==> config.mk <==
export PLATFORM = asap7
export DESIGN_NAME = lpc_io_dispatch
export DESIGN_NICKNAME = d
export VERILOG_FILES = /design/src/rtl/lpc_io_dispatch.sv
export SDC_FILE = /design/constraint.sdc
export NUM_CORES = 1
export LEC_CHECK = 0
export BUFFER_PORTS_ARGS = -buffer_cell BUFx2_ASAP7_75t_R
export CORE_UTILIZATION = 28
export CORNER = BC
export CTS_CLUSTER_SIZE = 16
export DETAILED_ROUTE_END_ITERATION = 7
export SYNTH_ARGS = -nofsm -noshare
export SYNTH_HDL_FRONTEND = slang
export SYNTH_SLANG_ARGS = --single-unit
export TNS_END_PERCENT = 30
==> constraint.sdc <==
# times in ps, capacitances in fF
create_clock -name lclk -period 518 [get_ports lclk]
set_input_delay 51.8 -clock lclk [delete_from_list [all_inputs] [get_ports lclk]]
set_output_delay 51.8 -clock lclk [all_outputs]
set_load 0.5 [all_outputs]
==> src/rtl/lpc_io_dispatch.sv <==
// LPC I/O backend dispatcher: decodes four address windows and runs one
// strobe/acknowledge handshake at a time with the selected target device.
module lpc_io_dispatch #(
    parameter logic [15:0] WIN0_BASE = 16'h0080,
    parameter logic [15:0] WIN0_MASK = 16'hFFFF,
    parameter logic [15:0] WIN1_BASE = 16'h03F8,
    parameter logic [15:0] WIN1_MASK = 16'hFFF8,
    parameter logic [15:0] WIN2_BASE = 16'h0000,
    parameter logic [15:0] WIN2_MASK = 16'hFFFF,
    parameter logic [15:0] WIN3_BASE = 16'h0000,
    parameter logic [15:0] WIN3_MASK = 16'hFFFF,
    parameter int unsigned TIMEOUT   = 16
) (
    input  logic        lclk,
    input  logic        lreset_n,
    input  logic [3:0]  win_en,
    input  logic        lpc_en,
    input  logic [15:0] lpc_addr,
    input  logic        lpc_io_rden,
    input  logic        lpc_io_wren,
    input  logic [7:0]  lpc_wdata,
    output logic        addr_hit,
    output logic [7:0]  lpc_rdata,
    output logic        lpc_ready,
    output logic [3:0]  dev_cs,
    output logic        dev_rd,
    output logic        dev_wr,
    output logic [2:0]  dev_offset,
    output logic [7:0]  dev_wdata,
    input  logic [31:0] dev_rdata,
    input  logic [3:0]  dev_ack,
    output logic        timeout_err
);

    typedef enum logic [1:0] {S_IDLE, S_STROBE, S_WAIT, S_DONE} state_t;

    localparam logic [7:0] CNT_LAST = 8'(TIMEOUT - 1);

    state_t      state_q;
    logic [3:0]  hit;
    logic [3:0]  sel_oh_d;
    logic [1:0]  sel_idx_d;
    logic [1:0]  idx_q;
    logic        is_rd_q;
    logic [7:0]  cnt_q;
    logic        ack_seen_q;
    logic [7:0]  cap_q;
    logic        ack_sel;
    logic [7:0]  byte_sel;

    logic [7:0]  lpc_rdata_q;
    logic        lpc_ready_q;
    logic [3:0]  dev_cs_q;
    logic        dev_rd_q;
    logic        dev_wr_q;
    logic [2:0]  dev_offset_q;
    logic [7:0]  dev_wdata_q;
    logic        timeout_err_q;

    always_comb begin
        hit[0] = win_en[0] & ((lpc_addr & WIN0_MASK) == (WIN0_BASE & WIN0_MASK));
        hit[1] = win_en[1] & ((lpc_addr & WIN1_MASK) == (WIN1_BASE & WIN1_MASK));
        hit[2] = win_en[2] & ((lpc_addr & WIN2_MASK) == (WIN2_BASE & WIN2_MASK));
        hit[3] = win_en[3] & ((lpc_addr & WIN3_MASK) == (WIN3_BASE & WIN3_MASK));
    end

    assign addr_hit = lpc_en & (|hit);

    // Overlapping windows resolve to the lowest index.
    always_comb begin
        sel_oh_d  = 4'b0000;
        sel_idx_d = 2'd0;
        if (hit[0]) begin
            sel_oh_d = 4'b0001; sel_idx_d = 2'd0;
        end else if (hit[1]) begin
            sel_oh_d = 4'b0010; sel_idx_d = 2'd1;
        end else if (hit[2]) begin
            sel_oh_d = 4'b0100; sel_idx_d = 2'd2;
        end else if (hit[3]) begin
            sel_oh_d = 4'b1000; sel_idx_d = 2'd3;
        end
    end

    always_comb begin
        byte_sel = 8'h00;
        case (idx_q)
            2'd0: byte_sel = dev_rdata[7:0];
            2'd1: byte_sel = dev_rdata[15:8];
            2'd2: byte_sel = dev_rdata[23:16];
            default: byte_sel = dev_rdata[31:24];
        endcase
    end

    assign ack_sel = |(dev_ack & dev_cs_q);

    always_ff @(posedge lclk) begin
        if (!lreset_n) begin
            state_q       <= S_IDLE;
            idx_q         <= 2'd0;
            is_rd_q       <= 1'b0;
            cnt_q         <= 8'd0;
            ack_seen_q    <= 1'b0;
            cap_q         <= 8'h00;
            lpc_rdata_q   <= 8'h00;
            lpc_ready_q   <= 1'b0;
            dev_cs_q      <= 4'h0;
            dev_rd_q      <= 1'b0;
            dev_wr_q      <= 1'b0;
            dev_offset_q  <= 3'd0;
            dev_wdata_q   <= 8'h00;
            timeout_err_q <= 1'b0;
        end else begin
            dev_rd_q    <= 1'b0;
            dev_wr_q    <= 1'b0;
            lpc_ready_q <= 1'b0;
            case (state_q)
                S_IDLE: begin
                    if (lpc_en && lpc_io_rden && lpc_io_wren) begin
                        timeout_err_q <= 1'b1;
                    end else if (addr_hit && (lpc_io_rden ^ lpc_io_wren)) begin
                        dev_cs_q     <= sel_oh_d;
                        idx_q        <= sel_idx_d;
                        dev_offset_q <= lpc_addr[2:0];
                        dev_wdata_q  <= lpc_wdata;
                        is_rd_q      <= lpc_io_rden;
                        dev_rd_q     <= lpc_io_rden;
                        dev_wr_q     <= lpc_io_wren;
                        state_q      <= S_STROBE;
                    end
                end
                S_STROBE: begin
                    if (!lpc_en) begin
                        dev_cs_q <= 4'h0;
                        state_q  <= S_IDLE;
                    end else begin
                        // A same-cycle ack is remembered and honoured in WAIT.
                        cnt_q      <= 8'd0;
                        ack_seen_q <= ack_sel;
                        cap_q      <= byte_sel;
                        state_q    <= S_WAIT;
                    end
                end
                S_WAIT: begin
                    if (!lpc_en) begin
                        dev_cs_q <= 4'h0;
                        state_q  <= S_IDLE;
                    end else if (ack_seen_q || ack_sel) begin
                        if (is_rd_q) lpc_rdata_q <= ack_seen_q ? cap_q : byte_sel;
                        lpc_ready_q <= 1'b1;
                        dev_cs_q    <= 4'h0;
                        state_q     <= S_DONE;
                    end else if (cnt_q == CNT_LAST) begin
                        if (is_rd_q) lpc_rdata_q <= 8'hFF;
                        timeout_err_q <= 1'b1;
                        lpc_ready_q   <= 1'b1;
                        dev_cs_q      <= 4'h0;
                        state_q       <= S_DONE;
                    end else begin
                        cnt_q <= cnt_q + 8'd1;
                    end
                end
                default: state_q <= S_IDLE;
            endcase
        end
    end

    assign lpc_rdata   = lpc_rdata_q;
    assign lpc_ready   = lpc_ready_q;
    assign dev_cs      = dev_cs_q;
    assign dev_rd      = dev_rd_q;
    assign dev_wr      = dev_wr_q;
    assign dev_offset  = dev_offset_q;
    assign dev_wdata   = dev_wdata_q;
    assign timeout_err = timeout_err_q;

endmodule
## Word level (Yosys, flattened, before mapping)

Index checks and enable logic that the tools add are counted.

- Register bits after elaboration: 49
- Input bits: 69

- $add $sub $neg: 1
- Equality and inequality tests: 19
- Muxes and demuxes: 40
- Bitwise gates (word level): 11
- Reductions and logical operators: 22

Operator list:

| operator | count |
|---|---|
| 8-bit two-way mux | 9 |
| 4-bit two-way mux | 10 |
| 8-bit case mux with 3 select lines | 1 |
| 2-bit inequality test (second input constant) | 11 |
| 2-bit two-way mux | 10 |
| 5-bit AND reduction | 4 |
| 16-bit by 8-bit == test with 1-bit output (second input constant) | 1 |
| 16-bit zero test | 1 |
| 8-bit case mux with 2 select lines | 1 |
| 13-bit by 7-bit == test with 1-bit output (second input constant) | 1 |
| 4-bit case mux with 3 select lines | 1 |
| 4-bit OR reduction | 3 |
| 3-bit AND reduction | 3 |
| 8-bit by 1-bit adder with 8-bit output (second input constant) | 1 |
| 8-bit by 4-bit == test with 1-bit output (second input constant) | 1 |
| 1-bit two-way mux | 6 |
| 2-bit case mux with 3 select lines | 1 |
| 2-bit nonzero test | 3 |
| 1-bit bitwise AND | 5 |
| 4-bit bitwise AND | 1 |
| 2-bit by 1-bit == test with 1-bit output (second input constant) | 2 |
| 2-bit == test (second input constant) | 2 |
| 2-bit zero test | 2 |
| 4-bit inequality test (second input constant) | 1 |
| other kinds (7) | 12 |

## Depth between registers and ports, before layout

Gate-level depths: netlist (run 1).

- Word-level depth: 9
- Gate-level depth with buffers: 7
- Mapped depth without buffers: 6

## Worst setup path after synthesis (run 1)

OpenSTA, ideal clock, no wires.

- Path kind: input to register
- Start point: input port lpc_addr[5]
- End point: register state_q[0]
- Setup time: 15.2 ps
- Data arrival time: 220.4 ps
- Slack: 282.4 ps
- Stages on the path: 7
- Buffers on the path: 1
- Cell sequence: OR4x1 OR3x1 OR4x1 OA211x2 BUFx2 AOI21x1 OA211x2

- Word-level cells in the longest chain between the ends: 7

Ends and longest elaborated chain:

| element | RTL line | RTL |
|---|---|---|
| start: declaration | 18 | `input logic [15:0] lpc_addr,` |
| 16-bit by 8-bit == test with 1-bit output, or another cell as far along | 61 | `hit[0] = win_en[0] & ((lpc_addr & WIN0_MASK) == (WIN0_BASE & WIN0_MASK));` |
| 1-bit bitwise AND (on tied branches) | n/a |  |
| 4-bit OR reduction (*) | 67 | `assign addr_hit = lpc_en & (\|hit);` |
| 1-bit bitwise AND (*) | 67 |  |
| 1-bit logical AND (*) | 120 | `end else if (addr_hit && (lpc_io_rden ^ lpc_io_wren)) begin` |
| 2-bit inequality test (no source line) (*) | n/a |  |
| 3-bit AND reduction (no source line) (*) | n/a |  |
| end signal: assignment | 128 | `state_q <= S_STROBE;` |
| end signal: assignment | 134 | `state_q <= S_IDLE;` |
| end signal: assignment | 140 | `state_q <= S_WAIT;` |
| end: declaration | 39 | `state_t state_q;` |

Every way passes the cells marked *; elsewhere a longest branch is shown, timed or not.
A chain may end at the register's enable or synchronous reset.

## Final worst setup path (run 1)

- Start point: register cnt_q[0]
- End point: register lpc_rdata_q[3], in the netlist lpc_rdata[3]

- Word-level cells in the longest chain between the ends: 3

Ends and longest elaborated chain:

| element | RTL line | RTL |
|---|---|---|
| start: declaration | 45 | `logic [7:0] cnt_q;` |
| start signal: assignment | 159 | `cnt_q <= cnt_q + 8'd1;` |
| 8-bit by 4-bit == test with 1-bit output (*) | 152 | `end else if (cnt_q == CNT_LAST) begin` |
| 2-bit inequality test (no source line) or 2-bit nonzero test (tied branches) | n/a |  |
| 5-bit AND reduction (no source line) (*) | n/a |  |
| end signal: assignment | 148 | `if (is_rd_q) lpc_rdata_q <= ack_seen_q ? cap_q : byte_sel;` |
| end: declaration | 51 | `logic [7:0] lpc_rdata_q;` |

Marked as above.

==> results of run 1 <==
## per-layer routing
metal / track usage / vias to the layer above / share of wire
M1: - / 1404 / -
M2: 0.1130 / 1691 / 0.41
M3: 0.09349 / 182 / 0.43
M4: 0.02141 / 56 / 0.083
M5: 0.02650 / 0 / 0.067
M6: 0 / 0 / 0
M7: 0 / - / 0
## worst max-delay path by stage
| stage | start | endpoint |
|---|---|---|
| finish | cnt_q[0] | lpc_rdata[3] |
| floorplan | lpc_addr[5] | state_q[0] |
| global route | cnt_q[0] | lpc_rdata[3] |
| detailed placement | lpc_addr[5] | dev_wdata[5] |
| global placement | lpc_addr[5] | dev_wdata[6] |
| CTS | cnt_q[0] | lpc_rdata[3] |
## layout make-up
| type | count | share of cell area |
|---|---|---|
| Multi-Input combinational cell | 228 | 0.4587 |
| Sequential cell | 49 | 0.2792 |
| Timing Repair Buffer | 96 | 0.1368 |
| Inverter | 67 | 0.05812 |
| Tap cell | 90 | 0.05128 |
| Clock buffer | 6 | 0.01453 |
| Clock inverter | 1 | 0.001425 |
## state kept, by name, indices dropped and copies added, names as in the netlist
| register | cells |
|---|---|
| cap_q | 8 |
| cnt_q | 8 |
| dev_wdata | 8 |
| lpc_rdata | 8 |
| dev_cs | 4 |
| dev_offset | 3 |
| idx_q | 2 |
| state_q | 2 |
| ack_seen_q | 1 |
| dev_rd | 1 |
| dev_wr | 1 |
| is_rd_q | 1 |
| lpc_ready | 1 |
| timeout_err | 1 |
## through the flow
stage	hold WS, ps	setup WS (ps)
3_3_place_gp	45.36	258.6
2_1_floorplan	44.07	282.4
3_5_place_dp	45.77	255.0
4_1_cts	24.18	263.3
5_1_grt	23.84	256.9
6_report	25.54	262.3
## synth_stat cells, types with 8 or more instances
master	count
AND2x2	10
AND3x1	13
AO21x1	15
BUFx2	14
DFFHQNx1	49
INVx1	64
NAND2x1	52
NOR2x1	11
OA211x2	41
OR2x2	8
OR3x1	13
## cells by family (layout without fill, tap and decap cells)
logic type	after synthesis	count (layout)	synth area share
flip-flops	49	49	0.3382
buffers and inverters	85	170	0.1063
AND/OR/NAND/NOR	139	139	0.3092
AO/OA/AOI/OAI	88	88	0.2426
XOR/XNOR	1	1	0.003796
## power groups by stage
stage          sequential [mW]  combinational (mW)  clock (mW)
3_3_place_gp             0.148              0.0253           0
6_report                 0.142              0.0253      0.0830
3_5_place_dp             0.148              0.0254           0
4_1_cts                  0.142              0.0254      0.0860
2_1_floorplan            0.148              0.0116           0
5_1_grt                  0.142              0.0265      0.0895
## worst max-delay path, delay by kind of cell (launching register included)
kind,cells,cell delay (ps)
simple gates,4,145
flops,1,52
compound gates,2,43
==> impl_metrics.csv, run 1 <==
group,metric,value,unit
flow_run,maxCapViolations,0,
finish,layout_common_cells,"BUFx2, INVx1, NAND2x1",
floorplan,rows,45,
worst_hold_path,hp-start,"lpc_io_rden",
timing,hold_viol_final,0,
floorplan,fp.dieW,14.28,µm
detailed_routing,m3_length,377,µm
pwr,irDropWorstVdd,1.068,mV
setup_path,rr_worst_depth,6,
detailed_routing,drc,0,
setup_path,timing.rr.start,"cnt_q[0]",
synth,synth.distinct_cells,36,
setup_path,critPathLaunchType,"flip-flop",
clock_network,clk_pin_slew,20,ps
timing,worst_pin_slew,201.6,ps
setup_path,slowest_delay,52,ps
clock_network,clockRootBuffer,"BUFx4",
finish,fin_area,51.18,µm²
finish,nNetsFinal,516,
synth,synth_top_area_frac,0.3382,
finish,final_common_cell,"BUFx2",
finish,area_delta_synth_final,21.12,%
detailed_routing,wl_m2,360,µm
setup_path,path_class,"flip-flop to flip-flop",
setup_path,rrSetupSlack,262,ps
timing,period_share,0.4937,
timing,setup_tns,0,ps
grt,first_global_vias,3173,
grt,grt_use_total,0.05173,
timing,timing.fmax,3.911,GHz
synth,netlist_instances,362,
worst_hold_path,hold_class,"input pin to flip-flop",
clock_network,postCtsHoldBufs,0,
pwr,finalPower,250.0,µW
pwr,p_seq_frac,0.567,
synth,synthTopCellsByArea,"DFFHQNx1, OA211x2, NAND2x1",
floorplan,coreArea,148.9,µm²
finish,final_cells,537,
detailed_routing,drtAntennaViolNets,0,
clock_network,cts_made_buffers,5,
finish,final_util,0.3436,
grt,grt_max_degree,52,
placed_design,dpl.cell_count,530,
grt,grt_overflow_total,0,
setup_path,worst_ep_arrival_time,287,ps
detailed_routing,drt_iter0_drc,68,
clock_network,cts_max_level,2,
pwr,power.switching,57.64,µW
setup_path,endpoint_kind,"flip-flop",
timing,maxSlewViolCount,0,
setup_path,rr_endpoint,"lpc_rdata[3]",
placed_design,hpwl,686.1,µm
finish,antenna_cells,0,
synth,netlist_area,42.25,µm²
clock_network,cts.repair.resized,0,
worst_hold_path,min_to,"dev_rd",
finish,layout-drive-gt1-share,0.4183,
clock_network,clock_path_buffers,2,
synth,yosysWarnings,1,
detailed_routing,wire_per_inst,1.618,µm
timing,finClkSkew,2.577,ps
finish,fill_cells,700,
finish,multi_input_area,23.47,µm²
timing,rsz0062_at_grt,"no",
placed_design,gp_congestion,0.5402,
placed_design,place_area,50.36,µm²
pwr,clock_power_share,0.332,
synth,yosysSeqAreaShare,0.3382,
clock_network,cts_tree,"done",
floorplan,die_y,14.28,µm
synth,syn_nets,431,
detailed_routing,vias,3333,
finish,regArea,14.29,µm²
clock_network,insertion_delay,43,ps
floorplan,num_io_pins,97,
run_status,status,"complete, no violations",
pwr,powerDensity,4886,nW/µm²
detailed_routing,drt_wl_total,869,µm
pwr,comb_power_share,0.101,
synth,yosysTopAreaCell,"DFFHQNx1",
floorplan,initial_core_util,0.2837,
detailed_routing,vias_per_cell,6.207,
worst_hold_path,whs_path_depth,2,
pwr,p_leak,32.67,nW
setup_path,cpMaxStageDelayCell,"DFFHQNx1",
timing,slew_headroom,0.3701,
detailed_routing,dr.pass1.iters,3,
pwr,cellInternalPower,192.4,µW
clock_network,cts.sinks,49,
floorplan,die-area,204.0,µm²
setup_path,worstPathMaxFanout,16,
placed_design,port-buffer-count,96,
synth,ys_seq_elements,49,
grt,grt_pass1_wl,1402,µm
synth,synth_ff_type,"DFFHQNx1",
synth,synthArstFlopShare,0,
timing,period_minus_slack,255.7,ps
setup_path,path_cells,"OR4x2 -> OR5x1 -> AND4x2 -> OR3x2 -> AO221x2 -> AOI21x1",
detailed_routing,m4WireLength,72,µm
clock_network,cts_setup_buffers,0,
pwr,sw_frac_of_total,0.2305,
synth,postSynthAreaPerCell,0.1167,µm²
setup_path,cp.required,549,ps
timing,setup_violations,0,
Power figures use the tool's default switching activity.
==> run 2, diff against run 1 <==
ABC_AREA = 1   (was not set)
clock period = 235 ps   (was 518 ps; I/O delays follow)
==> impl_metrics.csv, run 2 <==
group,metric,value,unit
synth,ys_seq_elements,49,
synth,yosysWarnings,1,
synth,synth_adder_area_share,0,
pwr,finalPower,613.0,µW
setup_path,cp.depth,11,
floorplan,fp.dieW,14.42,µm
setup_path,crit_family,"simple AND/OR/NAND/NOR gates",
detailed_routing,vias_per_cell,5.755,
synth,synth.distinct_cells,32,
timing,finClkSkew,2.938,ps
detailed_routing,drtAntennaViolNets,0,
clock_network,clockRootBuffer,"BUFx4",
setup_path,path_class,"flip-flop to flip-flop",
finish,antenna_cells,0,
setup_path,path_buf_inv,1,
timing,setup_violations,0,
grt,grt_use_total,0.05300,
setup_path,worstPathMaxFanout,9,
worst_hold_path,whs_path_depth,4,
setup_path,cpMaxStageDelayCell,"DFFHQNx1",
timing,maxSlewViolCount,0,
synth,synth_ff_type,"DFFHQNx1",
floorplan,num_io_pins,97,
flow_run,maxCapViolations,0,
clock_network,insertion_delay,45,ps
floorplan,coreArea,150.2,µm²
pwr,irDropWorstVdd,3.473,mV
floorplan,die-area,207.9,µm²
grt,grt_overflow_total,0,
clock_network,cts.repair.resized,0,
synth,netlist_instances,356,
clock_network,cts_made_buffers,5,
synth,netlist_area,43.17,µm²
finish,area_delta_synth_final,27.32,%
placed_design,port-buffer-count,96,
setup_path,crit_top_cell,"NAND2x2",
synth,yosys.area_share.xor_xnor,0.003715,
timing,slew_headroom,0.7569,
detailed_routing,drt_iter0_drc,84,
setup_path,endpoint_kind,"flip-flop",
floorplan,rows,45,
grt,first_global_vias,3396,
worst_hold_path,hold_class,"input pin to flip-flop",
placed_design,gp_congestion,0.5172,
pwr,p_leak,34.73,nW
synth,synthArstFlopShare,0,
setup_path,slowest_delay,46,ps
setup_path,critPathLaunchType,"flip-flop",
synth,yosysTopAreaCell,"DFFHQNx1",
clock_network,cts.sinks,49,
detailed_routing,drc,0,
floorplan,die_y,14.42,µm
synth,synth_top_cells_by_count,"INVx1, DFFHQNx1, NOR2x1, AND3x1, OAI21x1",
setup_path,path_cells,"NOR2x1 -> AND2x4 -> NAND2x2 -> NOR2x2 -> NAND2x2 -> NAND2x2 -> AND2x4 -> NOR2x2 -> INVx4 -> OAI21x1 -> AND3x2",
finish,layout_common_cells,"BUFx2, INVx1, DFFHQNx1",
synth,synth_simple_gate_area_frac,0.3256,
synth,syn_nets,425,
grt,grt_pass1_wl,1455,µm
finish,final_common_cell,"BUFx2",
synth,synth_comb_area_leader,"simple AND/OR/NAND/NOR gates",
timing,period_minus_slack,218.8,ps
clock_network,cts_max_level,2,
finish,layout-drive-gt1-share,0.4079,
synth,synth-compound-area-share,0.2357,
clock_network,clk_pin_slew,21,ps
synth,yosysSeqAreaShare,0.3310,
grt,grt_max_degree,27,
run_status,status,"complete, no violations",
pwr,powerDensity,11150,nW/µm²
timing,hold_viol_final,0,
clock_network,postCtsHoldBufs,21,
detailed_routing,vias,3269,
timing,period_share,0.9309,
setup_path,rr_worst_depth,11,
clock_network,clock_path_buffers,2,
setup_path,cp.required,272,ps
synth,synthTopCellsByArea,"DFFHQNx1, NOR2x1, INVx1",
detailed_routing,dr.pass1.iters,4,
floorplan,initial_core_util,0.2873,
setup_path,worst_ep_arrival_time,256,ps
synth,yosysMostFrequentCell,"INVx1",
timing,rsz0062_at_grt,"no",
placed_design,hpwl,714.3,µm
detailed_routing,drt_wl_total,874,µm
clock_network,cts_tree,"done",
finish,nNetsFinal,546,
timing,setup_tns,0,ps
synth,synth_top_area_frac,0.3310,
timing,worst_pin_slew,77.79,ps
timing,timing.fmax,4.571,GHz
synth,postSynthAreaPerCell,0.1213,µm²
clock_network,cts_setup_buffers,0,
detailed_routing,wire_per_inst,1.539,µm
==> run 2: logic make-up after synthesis <==
kind of cell,Yosys count
simple gates,141
compound gates,86
buf+inv,79
flops,49
xor+xnor,1
==> run 2: final cells by class <==
cell class	instances	area [µm²]
fillers	753	95.28
multi-input cells	228	24.39
flip-flops and latches	49	14.29
repair buffers	126	9.375
inverters	67	3.149
well taps	90	2.624
clock buffers	7	1.064
clock inverters	1	0.07290
==> run 2: path summary, 6_finish.rpt <==
kind,start,endpoint,slack (ps)
max,cnt_q[1],cnt_q[6],16
min,lpc_wdata[2],dev_wdata[2],3
max reg2reg,cnt_q[1],cnt_q[6],16
min reg2reg,cap_q[5],cap_q[5],45
==> run 2: metrics by stage <==
step                      hold slack (ps)  area, µm²  cells  setup slack [ps]    util
after floorplan                     26.03      43.17    356             16.49       -
after global placement              40.18      52.30    539             16.72  0.3481
after detailed placement            40.70      52.30    539             16.15  0.3481
after CTS                           1.222      54.97    568             18.21  0.3658
after global routing                1.582      54.97    568             8.367  0.3658
final                               3.320      54.97    568             16.23  0.3658
==> run 2: layer usage <==
metal | vias up | wire (µm) | GRT usage | part of all wire
M7 | - | 0 | 0 | 0
M6 | 0 | 0 | 0 | 0
M5 | 0 | 59 | 0.02467 | 0.068
M4 | 66 | 71 | 0.02539 | 0.081
M3 | 167 | 403 | 0.1023 | 0.46
M2 | 1636 | 339 | 0.1074 | 0.39
M1 | 1400 | - | - | -
==> run 2: worst min-delay path, cell delays in order <==
cell and delay (ps):
BUFx2 10, BUFx2 13, OAI21x1 8, NOR2x1 7
==> run 2: power by group <==
group	internal, mW	switching, mW	total, mW	leakage, nW
combinational	0.0382	0.0337	0.0719	25.7
sequential	0.312	0.0000938	0.312	8.09
clock	0.120	0.109	0.229	0.973
total	0.471	0.142	0.613	34.7
